<file path="src/rtl/wm_billing_ctrl.sv">
// wm_billing_ctrl: billing and run controller for the washing-machine front panel.
//
// The controller checks the user balance against a per-mode price table,
// deducts the fee, counts the wash duration down in seconds, and drives the
// state LEDs and four BCD digits for the 4-digit scan driver.
// Digit code 4'hB is blank and 4'hE shows the letter E.
//
// Ports:
//   clk        system clock
//   rst        asynchronous active-low reset
//   on         machine power/enable level; low forces IDLE
//   start      single-cycle start request
//   mode       requested wash mode
//   bal        current user balance
//   bal_rem    balance after the last successful charge
//   fee        fee charged for the current/last run
//   secs_left  remaining run seconds
//   busy       high while running
//   done       one-cycle pulse when a run completes
//   err        high in the error state
//   st_light   one-hot state LEDs (RUN 0x80, IDLE 0x40, DONE 0x20, ERR 0x10)
//   disp       four BCD digits {d3,d2,d1,d0}
//
// Handshake: start is a level sampled on each rising clk edge and acts only
// in IDLE/DONE/ERR with on=1. It needs no acknowledge; in RUN it is ignored.
// All outputs are registered and computed from the next-state values, so they
// show the state the controller has just entered. st_light doubles as the
// observable FSM state.
module wm_billing_ctrl #(
    parameter int MODE_W        = 2,
    parameter int N_MODES       = 4,
    parameter int BAL_W         = 12,
    parameter int TICKS_PER_SEC = 100_000_000,
    parameter logic [N_MODES*7-1:0] PRICES = {7'd8, 7'd6, 7'd4, 7'd3},
    parameter logic [N_MODES*7-1:0] DURS   = {7'd60, 7'd45, 7'd30, 7'd20}
) (
    input  logic              clk,
    input  logic              rst,
    input  logic              on,
    input  logic              start,
    input  logic [MODE_W-1:0] mode,
    input  logic [BAL_W-1:0]  bal,
    output logic [BAL_W-1:0]  bal_rem,
    output logic [6:0]        fee,
    output logic [6:0]        secs_left,
    output logic              busy,
    output logic              done,
    output logic              err,
    output logic [7:0]        st_light,
    output logic [15:0]       disp
);

    localparam int TICK_W = $clog2(TICKS_PER_SEC);
    localparam logic [TICK_W-1:0] TICK_MAX = TICK_W'(TICKS_PER_SEC - 1);

    typedef enum logic [1:0] {
        S_IDLE,
        S_RUN,
        S_DONE,
        S_ERR
    } state_t;

    state_t              state_q, state_d;
    logic [TICK_W-1:0]   tick_q, tick_d;
    logic [MODE_W-1:0]   mode_q, mode_d;
    logic [BAL_W-1:0]    bal_rem_d;
    logic [6:0]          fee_d;
    logic [6:0]          secs_d;
    logic                done_d;
    logic [7:0]          st_light_d;
    logic [15:0]         disp_d;

    logic [6:0]          sel_price;
    logic [6:0]          sel_dur;
    logic                mode_ok;
    logic                can_pay;

    // Two BCD digits of a value 0..99.
    function automatic logic [7:0] bcd2(input logic [6:0] v);
        return {4'(v / 7'd10), 4'(v % 7'd10)};
    endfunction

    // Table lookup for the live mode input; an out-of-range mode matches no
    // entry and leaves mode_ok low.
    always_comb begin
        sel_price = '0;
        sel_dur   = '0;
        mode_ok   = 1'b0;
        for (int i = 0; i < N_MODES; i++) begin
            if (mode == MODE_W'(i)) begin
                mode_ok   = 1'b1;
                sel_price = PRICES[i*7 +: 7];
                sel_dur   = DURS[i*7 +: 7];
            end
        end
    end

    assign can_pay = mode_ok && (bal >= BAL_W'(sel_price));

    // Next-state and next-output logic.
    always_comb begin
        state_d   = state_q;
        tick_d    = tick_q;
        mode_d    = mode_q;
        bal_rem_d = bal_rem;
        fee_d     = fee;
        secs_d    = secs_left;
        done_d    = 1'b0;

        if (!on) begin
            // Power off wins over everything; the charge is not refunded.
            state_d = S_IDLE;
            secs_d  = '0;
            tick_d  = '0;
        end else begin
            case (state_q)
                S_RUN: begin
                    if (tick_q == TICK_MAX) begin
                        tick_d = '0;
                        secs_d = secs_left - 7'd1;
                        if (secs_left == 7'd1) begin
                            state_d = S_DONE;
                            done_d  = 1'b1;
                        end
                    end else begin
                        tick_d = tick_q + 1'b1;
                    end
                end
                default: begin
                    // IDLE, DONE and ERR all accept a new start.
                    if (start) begin
                        if (can_pay) begin
                            state_d   = S_RUN;
                            fee_d     = sel_price;
                            bal_rem_d = bal - BAL_W'(sel_price);
                            secs_d    = sel_dur;
                            tick_d    = '0;
                            mode_d    = mode;
                        end else begin
                            state_d = S_ERR;
                        end
                    end
                end
            endcase
        end

        case (state_d)
            S_RUN:   st_light_d = 8'b1000_0000;
            S_DONE:  st_light_d = 8'b0010_0000;
            S_ERR:   st_light_d = 8'b0001_0000;
            default: st_light_d = 8'b0100_0000;
        endcase

        if (!on) begin
            disp_d = 16'hBBBB;
        end else begin
            case (state_d)
                S_RUN:   disp_d = {4'(mode_d), 4'hB, bcd2(secs_d)};
                S_DONE:  disp_d = 16'hBB00;
                S_ERR:   disp_d = 16'hEBBB;
                default: disp_d = mode_ok ? {8'hBB, bcd2(sel_price)} : 16'hBBBB;
            endcase
        end
    end

    always_ff @(posedge clk or negedge rst) begin
        if (!rst) begin
            state_q   <= S_IDLE;
            tick_q    <= '0;
            mode_q    <= '0;
            bal_rem   <= '0;
            fee       <= '0;
            secs_left <= '0;
            busy      <= 1'b0;
            done      <= 1'b0;
            err       <= 1'b0;
            st_light  <= 8'b0100_0000;
            disp      <= 16'hBBBB;
        end else begin
            state_q   <= state_d;
            tick_q    <= tick_d;
            mode_q    <= mode_d;
            bal_rem   <= bal_rem_d;
            fee       <= fee_d;
            secs_left <= secs_d;
            busy      <= (state_d == S_RUN);
            done      <= done_d;
            err       <= (state_d == S_ERR);
            st_light  <= st_light_d;
            disp      <= disp_d;
        end
    end

endmodule
</file>
<file path="config.mk">
export PLATFORM = asap7
export DESIGN_NAME = wm_billing_ctrl
export DESIGN_NICKNAME = d
export VERILOG_FILES = /design/src/rtl/wm_billing_ctrl.sv
export SDC_FILE = /design/constraint.sdc
export NUM_CORES = 1
export LEC_CHECK = 0
export BUFFER_PORTS_ARGS = -buffer_cell BUFx2_ASAP7_75t_R
export CAP_MARGIN = 15
export CELL_PAD_IN_SITES_DETAIL_PLACEMENT = 1
export CELL_PAD_IN_SITES_GLOBAL_PLACEMENT = 2
export CORE_MARGIN = 1.2
export CORE_UTILIZATION = 42
export CORNER = WC
export DETAILED_ROUTE_END_ITERATION = 12
export PLACE_DENSITY = 0.95
export SYNTH_ARGS = -nofsm -noshare
export SYNTH_HDL_FRONTEND = slang
export SYNTH_SLANG_ARGS = --single-unit
</file>
<file path="constraint.sdc">
# times in ps, capacitances in fF
create_clock -name clk -period 2000 [get_ports clk]
set_input_delay 400 -clock clk [delete_from_list [all_inputs] [get_ports clk]]
set_output_delay 400 -clock clk [all_outputs]
set_load 0.5 [all_outputs]
</file>
-- Word level (Yosys, flattened, before mapping)
Cells that the tools add are included.
Widths: inputs -> output; s select.
- output and inout port bits: 53
- bits in registers: 84
- word-level logic and storage cells: 75
- $lt $le $gt $ge: 1
- div/mod/pow operators: 4
- $add $sub $neg: 3
- muxes and demuxes: 40
- bitwise operators: 1
- eq/ne operators: 11
- reduce and logical (&&, ||, !) cells: 4
- operators with widths (kind ; number):
    $mux 27 ; 5
    $mux 7 ; 10
    $pmux 16 s3 ; 1
    $add 27x1->27 const B ; 1
    $eq 27x27->1 const B ; 1
    $pmux 8 s3 ; 1
    $mux 2 ; 11
    $mux 16 ; 1
    $div 7x4->7 const B ; 2
    $mod 7x4->7 const B ; 2
    $ge 12x7->1 ; 1
    $sub 12x7->12 ; 1
    $eq 2x2->1 const B ; 4
    $mux 1 ; 8
    $mux 8 ; 1
    $eq 7x1->1 const B ; 1
    $sub 7x1->7 const B ; 1
    $eq 2x1->1 const B ; 3
    $ne 3x1->1 const B ; 2
    $mux 5 ; 1
    $reduce_and 4->1 ; 1
    $mux 3 ; 1
    $logic_not 2->1 ; 1
    $reduce_and 2->1 ; 1
    other kinds (2) ; 2

-- Logic depth before layout (Yosys ltp)
- depth in word-level cells: 14
- depth in mapped cells: 16
- depth with buffers taken out: 12

-- Worst setup path before layout
No wires, ideal clock.
- path kind: input -> register
- start point: input mode[0]
- end point: register disp[1]
- buffers on the path: 3
- path slack: 926.9 ps
- cell stages on the path: 15
- required time: 1964.3 ps
- library setup time: 35.7 ps
- arrival: 1037.3 ps
- cells stage by stage: BUFx3 -> INVx1 -> AND2x2 -> AO221x1 -> BUFx2 -> OA31x2 -> BUFx2 -> NOR3x1 -> INVx1 -> OR4x1 -> AO21x1 -> OA211x2 -> OA211x2 -> XNOR2x1 -> AO221x1
- cells in the longest elaborated chain, start to end: 14
- ends and longest elaborated chain (element ; RTL line ; source):
    start: declaration ; 41 ; input logic [MODE_W-1:0] mode,
    $logic_not 2->1 ; 90 ; if (mode == MODE_W'(i)) begin
    $mux 2 ; 90 ;
    $mux 3 ; 90 ;
    $mux 7 (2 in a row) ; 90 ;
    $ge 12x7->1 ; 98 ; assign can_pay = mode_ok && (bal >= BAL_W'(sel_price));
    $logic_and 1x1->1 ; 98 ;
    $mux 7 * ; 132 ; if (can_pay) begin
    $mux 7 * ; 131 ; if (start) begin
    $mux 7 * ; 116 ; case (state_q)
    $mux 7 * ; 110 ; if (!on) begin
    named net secs_d[2] ; 68 ; logic [6:0] secs_d;
    $mod 7x4->7 * ; 80 ; return {4'(v / 7'd10), 4'(v % 7'd10)};
    $pmux 16 s3 * ; 157 ; case (state_d)
    $mux 16 * ; 154 ; if (!on) begin
    named net disp_d[1] ; 71 ; logic [15:0] disp_d;
    end signal: assignment ; 190 ; disp <= disp_d;
    end: declaration ; 50 ; output logic [15:0] disp
Mark *: on every way through the listed nets, which the timed path passes. The rest lies on a longest branch.
A chain may end at the register's enable or synchronous reset.

-- Final worst setup path
- start point: input mode[0]
- end point: register disp[1]
- cells in the longest elaborated chain, start to end: 14
- ends and longest elaborated chain (element ; RTL line):
    $logic_not 2->1 ; 90
    $mux 2 ; 90
    $mux 3 ; 90
    $mux 7 (2 in a row) ; 90
    $ge 12x7->1 ; 98
    $logic_and 1x1->1 ; 98
    $mux 7 / $mux 2 (equally long branches) ; 132
    $mux 7 / $mux 2 (equally long branches) ; 131
    $mux 7 / $mux 2 (equally long branches) ; 116
    $mux 7 / $mux 2 (equally long branches) ; 110
    $mod 7x4->7 (tied with other cells) ; 80
    $pmux 16 s3 * ; 157
    $mux 16 * ; 154
    named net disp_d[1] ; 71
Marked as above.

==> flow_metrics.tcl <==
set metrics [dict create \
    cp.depth 12 \
    fin_skew_ps 8.50 \
    utilization_pct 49.1 \
    crit_fanout 28 \
    grt_pass1_wl_um 2410 \
    drive_gt1_share_pct 31.9 \
    core_um2 157 \
    fin_crit_ps 1112 \
    synth_warnings 1 \
    cpLargestDelayFamily "compound AO/OA/AOI/OAI gates" \
    crit_required_ps 2065 \
    dieWidth_um 15.1 \
    fin_tns_setup_ps 0 \
    yosysSeqAreaShare_pct 39.2 \
    ant_nets 0 \
    clk_path_buf_depth 2 \
    layout_commonest_cell "TIEHIx1" \
    post_cts_resized 0 \
    relSlewSlack_pct 33.6 \
    hold_class "flip-flop to flip-flop" \
    fmax_mhz 899 \
    wl_um 1510 \
    avgViaCountPerCell 6.91 \
    cpPeakStageDelay_ps 137 \
    drt_iter0_markers 111 \
    start_util_pct 43.1 \
    cts_htree_levels 3 \
    outcome "finished, final reports clean" \
    worst-path-buf-inv 2 \
    cts_sinks 70 \
    dp_hpwl_um 1170 \
    cts_hold_buf 0 \
    ys_seq_elements 70 \
    grt_pass1_vias 4838 \
    grt_setup_unrepaired "no" \
    portBuffers 59 \
    num_vias 4969 \
    clk_latency_ps 95 \
    wl_per_cell_um 2.10 \
    num_rows 46 \
    grtUsageTotal_pct 8.22 \
    numCtsBuffers 9 \
    cts_root_buf "BUFx4" \
    path_cells "BUFx2, INVx1, AND2x2, AO221x1, OA31x2, NOR3x1, AND3x1, OR4x1, OA211x2, OA211x2, XNOR2x1, AO221x1" \
    seq_area_um2 26.5 \
    cp-end-kind "flip-flop" \
    syn_area_um2 67.7 \
    synth_cell_types 43 \
    dr.pass1.iters 4 \
    multi_input_area_um2 35.1 \
    synthArstFlopShare_pct 100 \
    synth_cells 508 \
    diodes 0 \
    crit_slowest_cell "OA31x2" \
    ir_drop_uv 268 \
    path_class "input pin to flip-flop" \
    syn_to_final_growth_pct 13.9 \
    maxCapViolCount 0 \
    fin_crit_sh_pct 55.6 \
    r2r_cells 13 \
    slew_viol_final 0 \
    hold_viol 0 \
    io_pins 71 \
    nFillCells 1105 \
    critPathArrivalTime_ps 1177 \
    cp-start-kind "input pin" \
    dieArea_um2 228 \
    avgSynthCellArea_um2 0.133 \
    tightest_slew_ps 213 \
    p_per_area_mw_per_mm2 905 \
    synth_ff_type "DFFASRHQNx1" \
    clkTransAtPathRegs_ps 38 \
    gp_congestion 0.553 \
    cts_tree "done" \
    leakage_uw 0.742 \
    layout_common_cells "TIEHIx1, DFFASRHQNx1, INVx1" \
    die_y_um 15.1 \
    worstHoldPathCells 1 \
    overflow 0 \
    nNetsFinal 641 \
    cts_setup_buffers 0 \
    grt_max_degree 46 \
    route.detailed.drc 0 \
    setup_viol 0 \
]
## stage by stage
stage               hold slack (ps)  power [uW]  setup slack, ps  instances  area (um^2)
floorplan                      80.9        43.9              927        587         71.2
detailed placement             86.3        49.1              798        703         75.5
finish                         84.2        69.7              888        719         77.1
global route                   87.3        72.6              876        719         77.1
CTS                            85.8        70.0              902        719         77.1
global placement               85.6        48.9              818        703         75.5
## routing by layer
metal / routed length (um) / global-route usage, % / up-vias / share of wire (%)
M1: - / - / 1854 / -
M2: 563 / 17.8 / 2814 / 37
M3: 789 / 17.4 / 250 / 52
M4: 107 / 2.32 / 51 / 7.1
M5: 46 / 2.28 / 0 / 3.1
M6: 0 / 0 / 0 / 0
M7: 0 / 0 / - / 0
## path summary, 6_finish.rpt
path                                         from                      to  slack (ps)
setup reg to reg           tick_q[20]$_DFFE_PN0P_       disp[1]$_DFF_PN1_        1104
max in group asynchronous                     rst      disp[12]$_DFF_PN1_        1399
hold / removal             bal_rem[5]$_DFFE_PN0P_  bal_rem[5]$_DFFE_PN0P_          84
setup / recovery                          mode[0]       disp[1]$_DFF_PN1_         888
hold reg to reg            bal_rem[5]$_DFFE_PN0P_  bal_rem[5]$_DFFE_PN0P_          84
min in group asynchronous                     rst  tick_q[21]$_DFFE_PN0P_         335
## sequential cells by signal, summed over array words and instances, names as in the netlist
signal     flops
bal_rem       12
busy           1
disp          11
done           1
err            1
fee            4
mode_q         2
secs_left      7
st_light       2
state_q        2
tick_q        27
## cell usage after synthesis (all sizes together) (6+ instances only)
master	instances	area, um^2
NAND2	35	3.06
AOI21	6	0.700
DFFASRHQN	70	26.5
OR5	8	0.933
AO21	28	2.45
OA211	7	0.816
AND2	38	3.32
XNOR2	17	2.74
OA21	22	2.25
BUF	37	2.80
AND4	6	0.612
OR4	19	1.94
AND3	29	2.54
OR3	21	1.84
OR2	14	1.22
XOR2	8	1.28
NOR2	22	1.98
OAI21	12	1.40
AO221	8	1.17
INV	70	3.15
## cell families (layout without fill, tap and decap cells)
kind of cell	after synthesis	after routing	share of synthesized area, %
buffers and inverters	107	147	8.79
adder cells (fa/ha/maj)	2	2	0.495
flip-flops	70	70	39.2
other	2	81	0.129
AND/OR/NAND/NOR	198	198	27.0
XOR/XNOR	25	25	5.94
AO/OA/AOI/OAI	104	104	18.4
## final cells by class
cell class                      instances  area share (%)
Tie cell                               81            4.60
Sequential cell                        70            34.4
Timing Repair Buffer                   61            5.79
Multi-Input combinational cell        329            45.6
Clock inverter                          5           0.511
Tap cell                               92            3.48
Inverter                               70            4.09
Clock buffer                           11            1.55
## where the power goes
| group | leakage [uW] | switching, uW | internal, uW |
|---|---|---|---|
| combinational | 0.564 | 11.0 | 9.71 |
| sequential | 0.152 | 1.34 | 25.8 |
| clock | 0.0260 | 11.9 | 9.24 |
| total | 0.742 | 24.2 | 44.7 |
No activity file was read; power rests on OpenSTA's default activity.
